===== src/rtl/pc_next_unit.sv =====
// Fetch-stage program counter: next-PC selection, stall/wait hold, one-deep
// redirect buffer and a sticky misalignment flag.
module pc_next_unit #(
  parameter logic [31:0] RESET_PC = 32'h0000_0000
) (
  input  logic        clk,
  input  logic        rst_n,
  input  logic        stall,
  input  logic        imem_ready,
  input  logic        branch_taken,
  input  logic [31:0] branch_base,
  input  logic [31:0] branch_offset,
  input  logic        jump_en,
  input  logic [31:0] jump_base,
  input  logic [25:0] jump_index,
  output logic [31:0] pc,
  output logic [31:0] pc_plus4,
  output logic        fetch_valid,
  output logic        redirect_pending,
  output logic        misalign
);

  localparam int unsigned W    = 32;
  localparam int unsigned WORD = W - 2;
  localparam logic [W-1:0] RESET_PC_ALIGNED = {RESET_PC[W-1:2], 2'b00};

  typedef enum logic {BOOT, RUN} state_t;

  state_t          state, state_next;
  logic [W-1:0]    pending_target, pending_target_next;
  logic [W-1:0]    pc_next;
  logic            pending_next, misalign_next;
  logic            advance, redirect, misalign_hit;
  logic [WORD-1:0] branch_word;
  logic [W-1:0]    branch_target, jump_target, target;
  logic            unused_jump_bits;

  // Region bits come from jump_base; only its low bits matter for the error check.
  assign unused_jump_bits = ^jump_base[27:2];

  // Offset is pre-shifted, so summing word addresses drops the low bits for free.
  assign branch_word   = WORD'(branch_base[W-1:2] + branch_offset[W-1:2]);
  assign branch_target = {branch_word, 2'b00};
  assign jump_target   = {jump_base[31:28], jump_index, 2'b00};
  assign target        = jump_en ? jump_target : branch_target;
  assign redirect      = jump_en | branch_taken;
  assign advance       = (state == RUN) & imem_ready & ~stall;
  assign pc_plus4      = W'(pc + W'(4));

  assign misalign_hit = (branch_taken & ((branch_offset[1:0] != 2'b00) |
                                         (branch_base[1:0]   != 2'b00))) |
                        (jump_en & (jump_base[1:0] != 2'b00));

  // Next-state and next-PC selection; a buffered redirect outranks a new one.
  always_comb begin
    state_next          = state;
    pc_next             = pc;
    pending_next        = redirect_pending;
    pending_target_next = pending_target;
    misalign_next       = misalign | misalign_hit;

    case (state)
      BOOT:    state_next = RUN;
      RUN:     state_next = RUN;
      default: state_next = BOOT;
    endcase

    if (advance) begin
      if (redirect_pending) begin
        pc_next      = pending_target;
        pending_next = 1'b0;
      end else if (redirect) begin
        pc_next = target;
      end else begin
        pc_next = pc_plus4;
      end
    end else if (redirect && !redirect_pending) begin
      pending_next        = 1'b1;
      pending_target_next = target;
    end
  end

  always_ff @(posedge clk or negedge rst_n) begin
    if (!rst_n) begin
      state            <= BOOT;
      pc               <= RESET_PC_ALIGNED;
      fetch_valid      <= 1'b0;
      redirect_pending <= 1'b0;
      pending_target   <= '0;
      misalign         <= 1'b0;
    end else begin
      state            <= state_next;
      pc               <= pc_next;
      fetch_valid      <= (state_next == RUN);
      redirect_pending <= pending_next;
      pending_target   <= pending_target_next;
      misalign         <= misalign_next;
    end
  end

endmodule


===== config.mk =====
export PLATFORM = ihp-sg13g2
export DESIGN_NAME = pc_next_unit
export DESIGN_NICKNAME = d
export VERILOG_FILES = /design/src/rtl/pc_next_unit.sv
export SDC_FILE = /design/constraint.sdc
export NUM_CORES = 1
export LEC_CHECK = 0
export ABC_AREA = 1
export BUFFER_PORTS_ARGS = -buffer_cell sg13g2_buf_2
export CORE_ASPECT_RATIO = 1.2
export CORE_MARGIN = 20
export CORE_UTILIZATION = 55
export DETAILED_ROUTE_END_ITERATION = 16
export PLACE_DENSITY = 0.95
export SETUP_SLACK_MARGIN = 0.1
export SYNTH_ARGS = -nofsm -noshare
export SYNTH_HDL_FRONTEND = slang
export SYNTH_SLANG_ARGS = --single-unit

===== constraint.sdc =====
create_clock -name clk -period 7.4 [get_ports clk]
set_input_delay 0.37 -clock clk [delete_from_list [all_inputs] [get_ports clk]]
set_output_delay 0.37 -clock clk [all_outputs]
set_load 0.03 [all_outputs]

==> qor.log, run 1 <==
INFO  timing         rsz0062_at_grt=no
INFO  yosys          syn_inst_count=658
INFO  route          drt.antenna.violating_nets=0
INFO  critical_path  cp.required=7.03ns
INFO  critical_path  crit_path_start_kind=flip-flop
INFO  critical_path  critPathMostFrequentCell=nand2_2
INFO  route          drt_pass1_iterations=5
INFO  floorplanning  std_cell_rows=35
INFO  place          detailedPlacementHpwl=16800microns
INFO  final_layout   antennaDiodeCount=0
INFO  final_layout   drive_above_1_share=0.245
INFO  floorplanning  top_ports=195
INFO  timing         skew=0.00335ns
INFO  timing         period_share=0.477
INFO  floorplanning  nWellTaps=0
INFO  critical_path  timing.critical_path.fanout_max=4
INFO  final_layout   layout.filler_cells=779
INFO  power          cell_internal_pwr=864uW
INFO  job            maxCapViolCount=0
INFO  clocking       cts.repair.resized=0
INFO  yosys          number_of_distinct_library_cell_variants_in_the_gate_level_netlist_after_synthesis=26
INFO  power          ir_drop=2.03mV
INFO  timing         slew_headroom=0.901
INFO  yosys          yosys_most_used_dff=dfrbpq_1
INFO  grt            globalRoute.busiestLayer=Metal2
INFO  timing         report.final.slew_viol_count=0
INFO  critical_path  cp-startpoint=pc[3]
INFO  critical_path  regToRegEndpoint=pc[31]
INFO  place          portBuffers=164
INFO  yosys          netlist_top_cells_area=dfrbpq_1 (36%), nand2_1 (13%), o21ai_1 (5.8%)
INFO  grt            globalRoutemetal3Util=0.146
INFO  worst_hold_path hold_path_end=misalign
INFO  power          power_frac_clock=0.207
INFO  critical_path  ff2ff_setup_slack=4.35ns
INFO  clocking       cts_buffers=17
INFO  grt            grt_overflow_total=0
INFO  place          detailedPlace.worstSlack=4.30ns
INFO  grt            grtUsagemetal2=0.272
INFO  yosys          syn_area=8470squm
INFO  timing         worst_slew_pin_slew=0.249ns
INFO  floorplanning  initial_core_util=0.567
INFO  timing         timing.final.hold_violations=0
INFO  grt            grt_antenna_before_repair=0
INFO  timing         hold_ws=0.247ns
INFO  timing         fanout_violations=1
INFO  run_status     status=finished, violations left
INFO  route          vias=4978
INFO  route          detailed_route_wire_length_per_cell=23.9microns
INFO  timing         finalWorstSetupSlack=3.87ns
INFO  worst_hold_path hold-path-cell-count=3
INFO  place          place_inst=836
INFO  worst_hold_path min-delay-start=branch_taken
INFO  clocking       clock-root-buffer=buf_4
INFO  final_layout   layoutNonFillerInstCount=854
INFO  floorplanning  die_h=176microns
INFO  timing         finalSetupTns=0ns
INFO  grt            via_count_of_the_first_global_routing_pass=4819
INFO  grt            grt_first_pass_wirelength=31400microns
INFO  yosys          synth_seq_area_share=0.365
INFO  clocking       htree_num_levels=4
INFO  clocking       clock-sinks=63
INFO  critical_path  crit_type=flip-flop to output port
INFO  final_layout   syn2layout_area_growth=23.5%
INFO  clocking       clk_path_buf_depth=2
INFO  worst_hold_path worst_hold_path_type=input pin to flip-flop
INFO  power          power_per_cell_area=118nW/um^2
INFO  critical_path  arrival=3.16ns
INFO  clocking       cts_hold_buf=0
INFO  power          combPwrFrac=0.305
INFO  route          finalWirelength=20400microns
INFO  grt            metal4_usage=0.00816
INFO  yosys          yosys.area.top_type_share=0.365
INFO  final_layout   design.final.nets=983
INFO  place          placer_congestion_estimate=0.564
INFO  floorplanning  core_region_area=14900squm
INFO  timing         setup_viol_count_final=0
INFO  critical_path  worst_reg2reg_path_depth=30
INFO  timing         max_freq=283MHz
INFO  power          design_power_total=1230uW
INFO  critical_path  crit_path_end_kind=output port
INFO  grt            globalRouteTotalUtil=0.102
INFO  floorplanning  die_width=153microns
INFO  yosys          syn_area_per_cell=12.9squm
INFO  critical_path  timing.rr.start=pc[3]
INFO  route          drt_drc_violations_left=0
INFO  power          switching_share=0.297
INFO  power          p_leak=0.337uW
INFO  clocking       tritoncts_clock_tree=built
INFO  yosys          yosys_warnings=1
INFO  power          p_seq_frac=0.488
INFO  grt            grt_start_max_net_pins=17
INFO  critical_path  critPathSlowestCell=dfrbpq_1
INFO  power          power.net_switching=366uW
INFO  clocking       worst_setup_hold_path_clk_slew=0.03ns
INFO  route          route.detailed.vias_per_inst=5.83
INFO  floorplanning  total_die_area=27000squm
INFO  clocking       clk_latency=0.33ns
INFO  yosys          ys_seq_elements=63
INFO  run_status     failed_checks=max-fanout violations
INFO  yosys          synthDominantAreaCellType=dfrbpq_1
INFO  clocking       cts.repair_timing.setup_buffer_count=0
INFO  route          dr.first_iter.drc_count=290
INFO  timing         fin_crit=3.53ns
INFO  critical_path  cp_slowest_stage_delay=0.22ns
-- layer usage --
layer	routed length [microns]	vias to the layer above
Metal1	-	2598
Metal5	17	-
Metal4	1230	8
Metal3	8140	186
Metal2	11000	2186
-- cells in the final DEF, fill, tap and decap left out --
master    Yosys  layout
mux2_1        4       4
nor2_1       39      39
o21ai_1      54      54
buf_2         0     164
inv_1        69      70
nand2b_1     27      27
buf_4         0       1
nor3_2        1       1
and3_1        1       1
nand2_1     147     147
nand3_1      15      15
a21oi_1      29      29
nand3b_1      4       4
or2_1        19      19
dfrbpq_1     63      63
xor2_1       25      25
buf_1        34      45
inv_2         1       1
tielo         1       4
xnor2_1      31      31
buf_8         0      16
nor2_2       11      11
a221oi_1     30      30
nor4_1        1       1
nand2_2      14      14
a22oi_1      31      31
nor2b_1       5       5
tiehi         1       1
nor2b_2       1       1
-- registers in the layout, summed over array words and instances (netlist names) --
| name | cells |
|---|---|
| misalign | 1 |
| pending_target | 30 |
| redirect_pending | 1 |
| state | 1 |
| pc | 30 |
-- critical path: cells and delay by family, from the launching register on --
family / cells / cell delay (ns)
flops: 1 / 0.22
xor+xnor: 1 / 0.11
buf+inv: 1 / 0.15
simple gates: 27 / 2.33
-- how the worst max path moves through the flow --
| stage | endpoint | slack, ns | cells after the start |
|---|---|---|---|
| 2_1_floorplan | pc_plus4[31] | 4.54 | 28 |
| 3_3_place_gp | pc_plus4[31] | 4.44 | 29 |
| 3_5_place_dp | pc_plus4[31] | 4.30 | 29 |
| 4_1_cts | pc_plus4[31] | 3.89 | 29 |
| 5_1_grt | pc_plus4[31] | 3.59 | 29 |
| 6_report | pc_plus4[31] | 3.87 | 29 |
-- synth_stat cells, types with 4 or more instances --
master    count
a21oi_1      29
a221oi_1     30
a22oi_1      31
buf_1        34
dfrbpq_1     63
inv_1        69
mux2_1        4
nand2_1     147
nand2_2      14
nand2b_1     27
nand3_1      15
nand3b_1      4
nor2_1       39
nor2_2       11
nor2b_1       5
o21ai_1      54
or2_1        19
xnor2_1      31
xor2_1       25
-- cells by family (layout without fill, tap and decap cells) --
group                  after synthesis  count (layout)  share of synthesized area
other                                2               5                    0.00171
AO/OA/AOI/OAI                      144             144                      0.180
XOR/XNOR                            56              56                     0.0960
flip-flops                          63              63                      0.365
multiplexers                         4               4                    0.00857
AND/OR/NAND/NOR                    285             285                      0.275
buffers and inverters              104             297                     0.0744
-- power by group through the flow --
stage / registers, uW / clock network (uW) / logic, uW
2_1_floorplan: 633 / 0 / 202
3_3_place_gp: 600 / 0 / 364
3_5_place_dp: 603 / 0 / 373
4_1_cts: 601 / 256 / 378
5_1_grt: 608 / 270 / 406
6_report: 601 / 255 / 375
-- cell type report --
cell class	count	area (sq um)	share of cell area
multi-input cells	489	4740	0.453
inverters	70	383	0.0366
flip-flops and latches	63	3090	0.295
clock inverters	1	5.44	0.000521
repair buffers	209	1810	0.174
tie cells	5	36.3	0.00347
clock buffers	17	392	0.0375
-- metrics by stage --
stage	util	instance area, sq um
after floorplan	-	8490
after global placement	0.674	10100
after detailed placement	0.674	10100
after CTS	0.700	10500
after global routing	0.700	10500
final	0.700	10500
Note: power is estimated with default switching activity, not from simulation.
==> inputs of run 2 (changes only) <==
ABC_AREA = 0   (was 1)
CORE_UTILIZATION = 49   (was 55)
PLACE_DENSITY = 0.91   (was 0.95)
clock period = 3.1 ns   (was 7.4 ns; I/O delays follow)
==> qor.log, run 2 <==
INFO  run_status     status=finished, violations left
INFO  run_status     failed_checks=max-fanout violations
INFO  final_layout   drive_above_1_share=0.214
INFO  route          drt.antenna.violating_nets=0
INFO  route          vias=5630
INFO  final_layout   register_area=3090squm
INFO  grt            grt_start_max_net_pins=17
INFO  timing         finalSetupTns=0ns
INFO  yosys          yosys_warnings=1
INFO  floorplanning  nWellTaps=0
INFO  power          power_frac_clock=0.298
INFO  final_layout   syn2layout_area_growth=21.6%
INFO  worst_hold_path worst_hold_path_type=input pin to flip-flop
INFO  power          p_leak=0.557uW
INFO  power          ir_drop=8.77mV
INFO  critical_path  crit_type=flip-flop to output port
INFO  final_layout   multi_input_area=5800squm
INFO  place          detailedPlacementHpwl=19600microns
INFO  critical_path  setup.worst_path.end=pc_plus4[31]
INFO  timing         setup_viol_count_final=0
INFO  critical_path  arrival=2.52ns
INFO  yosys          synth.cells.most_frequent=nand2_1 (76), o21ai_1 (68), dfrbpq_1 (63)
INFO  final_layout   top_library_cells_by_usage_in_the_layout_fill_and_taps_aside=buf_2 (165), nand2_1 (76), o21ai_1 (68), dfrbpq_1 (63), xnor2_1 (57)
INFO  timing         max_freq=374MHz
INFO  clocking       worst_setup_hold_path_clk_slew=0.03ns
INFO  critical_path  crit_path_end_kind=output port
INFO  power          power_per_cell_area=301nW/um^2
INFO  critical_path  cp_cell_sequence=nand4_1, nor4_2, nand4_1, buf_2, nor2_2, and4_2, and3_1, nand3_1, xnor2_1, buf_2
INFO  floorplanning  die_h=194microns
INFO  critical_path  timing.critical_path.fanout_max=8
INFO  yosys          number_of_distinct_library_cell_variants_in_the_gate_level_netlist_after_synthesis=35
INFO  grt            grt_first_pass_wirelength=36200microns
INFO  yosys          ys_seq_elements=63
INFO  final_layout   design_area=11800squm
INFO  critical_path  cp_slowest_stage_delay=0.32ns
INFO  route          drt_pass1_iterations=5
INFO  final_layout   layout.filler_cells=1008
INFO  floorplanning  initial_core_util=0.500
INFO  critical_path  cp-startpoint=pc[2]
INFO  floorplanning  die_width=168microns
INFO  clocking       clk_path_buf_depth=2
INFO  critical_path  critical_path.n_buffers_inverters=2
INFO  yosys          syn_area_per_cell=13.6squm
INFO  clocking       clk_latency=0.29ns
INFO  timing         report.final.slew_viol_count=0
INFO  timing         rsz0062_at_grt=no
INFO  timing         fin_crit=2.67ns
INFO  clocking       cts_buffers=17
INFO  floorplanning  std_cell_rows=40
INFO  route          detailed_route_wire_length_per_cell=27.1microns
INFO  final_layout   reg.largest.list=pc x30, pending_target x30
INFO  yosys          netlist_top_cells_area=dfrbpq_1 (32%), xnor2_1 (8.5%), o21ai_1 (6.4%)
INFO  power          combPwrFrac=0.277
INFO  final_layout   final_core_utilization=0.609
INFO  critical_path  cp.required=2.94ns
INFO  power          cell_internal_pwr=2530uW
INFO  yosys          synthMostInstantiatedCell=nand2_1
INFO  place          portBuffers=164
INFO  clocking       tritoncts_clock_tree=built
INFO  place          placer_congestion_estimate=0.573
INFO  timing         fanout_violations=1
INFO  grt            globalRouteTotalUtil=0.0983
INFO  critical_path  crit_path_start_kind=flip-flop
INFO  timing         worst_slew_pin_slew=0.554ns
INFO  yosys          synth_seq_area_share=0.318
INFO  route          drt_drc_violations_left=0
INFO  yosys          yosys.area.top_type_share=0.318
INFO  critical_path  regToRegEndpoint=pc[31]
INFO  route          route.detailed.vias_per_inst=6.33
INFO  critical_path  critPathSlowestCell=nand4_1
INFO  final_layout   design.final.nets=1018
INFO  critical_path  worst_reg2reg_path_depth=12
INFO  route          dr.first_iter.drc_count=385
INFO  timing         skew=0.00452ns
INFO  timing         slew_headroom=0.779
INFO  clocking       clock-sinks=63
INFO  critical_path  worst-path-stages=10
INFO  floorplanning  core_region_area=19400squm
INFO  route          finalWirelength=24100microns
INFO  final_layout   antennaDiodeCount=0
INFO  yosys          syn_inst_count=712
INFO  critical_path  ff2ff_setup_slack=0.63ns
INFO  power          power.net_switching=1020uW
INFO  power          p_seq_frac=0.425
INFO  yosys          yosys_most_used_dff=dfrbpq_1
INFO  floorplanning  top_ports=195
INFO  final_layout   layout.cells.most_common=buf_2
INFO  yosys          synthDominantAreaCellType=dfrbpq_1
INFO  yosys          syn_area=9700squm
INFO  grt            grt_overflow_total=0
INFO  power          switching_share=0.287
INFO  clocking       clock-root-buffer=buf_8
INFO  timing         timing.final.hold_violations=0
INFO  timing         period_share=0.862
INFO  grt            grt_antenna_before_repair=0
INFO  clocking       htree_num_levels=4
INFO  floorplanning  total_die_area=32700squm
INFO  clocking       cts_hold_buf=0
INFO  critical_path  timing.rr.start=pc[2]
INFO  critical_path  timing.critical_path.max_delay_family=simple AND/OR/NAND/NOR gates
INFO  place          dpl_cell_area=11000squm
INFO  job            maxCapViolCount=0
INFO  grt            via_count_of_the_first_global_routing_pass=5410
-- run 2: cell count changes after synthesis, sizes merged, moves of 14 or more --
cell	change
nand2b	-14
a21o	+15
and2	+20
nor3	+14
buf	+24
inv	-22
nand2	-85
xnor2	+26
o21ai	+14
mux2	+20
-- run 2: kinds of logic after synthesis --
family | share of synthesized area
compound gates | 0.214
simple gates | 0.214
buf+inv | 0.0821
other cells | 0.00150
flops | 0.318
xor+xnor | 0.126
mux | 0.0449
-- run 2: power groups by stage --
stage                     Combinational (uW)  Clock (uW)  Sequential (uW)
after global placement                   964           0             1500
after floorplan                          563           0             1570
after global routing                    1070        1090             1530
after detailed placement                 979           0             1510
after CTS                                989        1060             1510
final                                    983        1060             1510
-- run 2: cell type report --
| class | count | area share |
|---|---|---|
| clock buffers | 17 | 0.0635 |
| flip-flops and latches | 63 | 0.262 |
| repair buffers | 214 | 0.157 |
| inverters | 48 | 0.0222 |
| clock inverters | 1 | 0.000462 |
| multi-input cells | 541 | 0.492 |
| tie cells | 5 | 0.00308 |
-- run 2: worst min path at each step --
stage	startpoint	end	slack, ns	depth (start not counted)
final	jump_index[15]	pending_target[17]	0.09	3
after floorplan	rst_n	misalign	0.25	0
after global routing	rst_n	pc[27]	0.08	1
after detailed placement	pending_target[24]	pending_target[24]	0.28	2
after global placement	pending_target[27]	pending_target[27]	0.27	2
after CTS	jump_base[29]	pending_target[29]	0.08	3
-- run 2: per-layer routing --
layer	GRT usage	up-vias	wire length, microns
Metal2	0.261	2569	12900
Metal1	-	2868	-
Metal4	0.00329	5	1170
Metal5	0	-	20
Metal3	0.145	188	9960
-- run 2: what timing repair did --
item / 4_1_cts / 5_1_grt
setup buffers: 0 / 3
endpoints found under the setup margin: 0 / 1
gates resized for setup: 0 / 0
-- run 2: per-stage QoR --
step	instances	setup slack (ns)	hold slack (ns)	total power [uW]
2_1_floorplan	715	0.727	0.252	2140
3_3_place_gp	868	0.556	0.271	2470
3_5_place_dp	868	0.525	0.276	2490
4_1_cts	886	0.252	0.0791	3560
5_1_grt	889	0.256	0.0841	3690
6_report	889	0.429	0.0949	3550
-- run 2: tightest hold or removal path, delay by kind of cell --
family | cells | cell delay [ns]
compound gates | 2 | 0.12
buf+inv | 1 | 0.06
==> inputs of run 3 (changes only) <==
CORE_ASPECT_RATIO = unset   (was 1.2)
CTS_CLUSTER_DIAMETER = 50   (was unset)
==> qor.log, run 3 (synthesis results as in run 2) <==
INFO  critical_path  crit_path_start_kind=flip-flop
INFO  grt            globalRouteTotalUtil=0.107
INFO  timing         fin_crit=2.69ns
INFO  route          route.detailed.vias_per_inst=6.71
INFO  timing         report.final.slew_viol_count=0
INFO  power          p_leak=0.538uW
INFO  route          dr.first_iter.drc_count=483
INFO  timing         max_freq=371MHz
INFO  final_layout   syn2layout_area_growth=21.5%
INFO  critical_path  cp-startpoint=pc[2]
INFO  floorplanning  core_region_area=19100squm
INFO  clocking       worst_setup_hold_path_clk_slew=0.03ns
INFO  critical_path  arrival=2.54ns
INFO  floorplanning  initial_core_util=0.508
INFO  clocking       clock-root-buffer=buf_8
INFO  place          placer_congestion_estimate=0.575
INFO  final_layout   layout.cells.most_common=buf_2
INFO  timing         setup_viol_count_final=0
INFO  floorplanning  die_h=181microns
INFO  timing         slew_headroom=0.776
INFO  timing         period_share=0.869
INFO  job            maxCapViolCount=0
INFO  route          drt_pass1_iterations=5
INFO  floorplanning  top_ports=195
INFO  route          drt_drc_violations_left=0
INFO  timing         worst_slew_pin_slew=0.562ns
INFO  power          power_per_cell_area=306nW/um^2
INFO  grt            via_count_of_the_first_global_routing_pass=5769
INFO  timing         fanout_violations=1
INFO  run_status     failed_checks=max-fanout violations
INFO  final_layout   drive_above_1_share=0.214
INFO  floorplanning  std_cell_rows=36
INFO  final_layout   reg.largest.list=pc x30, pending_target x30
INFO  critical_path  crit_type=flip-flop to output port
INFO  timing         timing.final.hold_violations=0
INFO  critical_path  cp_cell_sequence=nand4_1, buf_2, nor4_2, nand4_1, nor2_2, and4_2, and3_1, nand3_1, xnor2_1, buf_2
INFO  timing         rsz0062_at_grt=no
INFO  run_status     status=finished, violations left
INFO  grt            grt_antenna_before_repair=0
INFO  power          ir_drop=5.16mV
INFO  floorplanning  die_width=181microns
INFO  floorplanning  total_die_area=32600squm
INFO  clocking       clk_latency=0.29ns
INFO  clocking       clock-sinks=63
INFO  final_layout   antennaDiodeCount=0
INFO  final_layout   multi_input_area=5800squm
INFO  floorplanning  nWellTaps=0
INFO  route          finalWirelength=26500microns
INFO  critical_path  setup.worst_path.end=pc_plus4[31]
INFO  final_layout   register_area=3090squm
INFO  clocking       htree_num_levels=4
INFO  clocking       cts_buffers=17
INFO  route          drt.antenna.violating_nets=0
INFO  critical_path  worst-path-stages=10
INFO  critical_path  cp.required=2.94ns
INFO  critical_path  critPathSlowestCell=nand4_1
INFO  critical_path  regToRegEndpoint=pc[31]
INFO  critical_path  timing.critical_path.fanout_max=8
INFO  final_layout   final_core_utilization=0.618
INFO  grt            grt_first_pass_wirelength=40100microns
INFO  timing         skew=0.00715ns
INFO  critical_path  cp_slowest_stage_delay=0.33ns
INFO  place          detailedPlacementHpwl=20300microns
INFO  clocking       clk_path_buf_depth=2
INFO  final_layout   design.final.nets=1017
INFO  critical_path  critical_path.n_buffers_inverters=2
INFO  final_layout   layout.filler_cells=989
INFO  critical_path  worst_reg2reg_path_depth=12
INFO  critical_path  crit_path_end_kind=output port
INFO  grt            grt_start_max_net_pins=17
INFO  worst_hold_path worst_hold_path_type=input pin to asynchronous set/reset pin
INFO  critical_path  timing.critical_path.max_delay_family=simple AND/OR/NAND/NOR gates
INFO  route          detailed_route_wire_length_per_cell=29.9microns
INFO  grt            grt_overflow_total=0
INFO  timing         finalSetupTns=0ns
INFO  critical_path  timing.rr.start=pc[2]
INFO  clocking       tritoncts_clock_tree=built
INFO  route          vias=5958
INFO  final_layout   top_library_cells_by_usage_in_the_layout_fill_and_taps_aside=buf_2 (165), nand2_1 (76), o21ai_1 (68), dfrbpq_1 (63), xnor2_1 (57)
INFO  critical_path  ff2ff_setup_slack=0.62ns
INFO  place          portBuffers=164
[run 3: per-stage QoR]
step	hold WS [ns]	cell area [sq um]	setup slack, ns	cells	total power [uW]
after floorplan	0.252	9720	0.727	715	2140
after global placement	0.272	11000	0.668	868	2470
after detailed placement	0.278	11000	0.593	868	2500
after CTS	0.0419	11800	0.298	886	3600
after global routing	0.0405	11800	0.194	888	3740
final	0.0528	11800	0.407	888	3610
[run 3: timing repair]
| action | in CTS | in global routing |
|---|---|---|
| setup buffers | 0 | 2 |
| gates resized for setup | 0 | 0 |
| setup endpoints to repair | 0 | 1 |
| hold buffers | 0 | 0 |
[run 3: layout make-up]
type / count / area share
Clock buffer: 17 / 0.0636
Clock inverter: 1 / 0.000462
Inverter: 48 / 0.0222
Multi-Input combinational cell: 541 / 0.492
Sequential cell: 63 / 0.262
Tie cell: 5 / 0.00308
Timing Repair Buffer: 213 / 0.157
[run 3: worst min path at each step]
stage / startpoint / endpoint / slack [ns] / cells after the start
2_1_floorplan: rst_n / misalign / 0.25 / 0
3_3_place_gp: pending_target[27] / pending_target[27] / 0.27 / 2
3_5_place_dp: pending_target[22] / pending_target[22] / 0.28 / 2
4_1_cts: rst_n / state / 0.04 / 1
5_1_grt: rst_n / state / 0.04 / 1
6_report: rst_n / state / 0.05 / 1
[run 3: power breakdown]
group | internal, uW | switching [uW]
registers | 1380 | 141
logic | 385 | 633
clock network | 771 | 302
[run 3: routing by layer]
layer | part of all wire | global-route usage | wire length, microns
Metal3 | 0.42 | 0.159 | 11300
Metal4 | 0.081 | 0.0131 | 2150
Metal5 | 0.00019 | 0 | 5
Metal2 | 0.49 | 0.270 | 13100
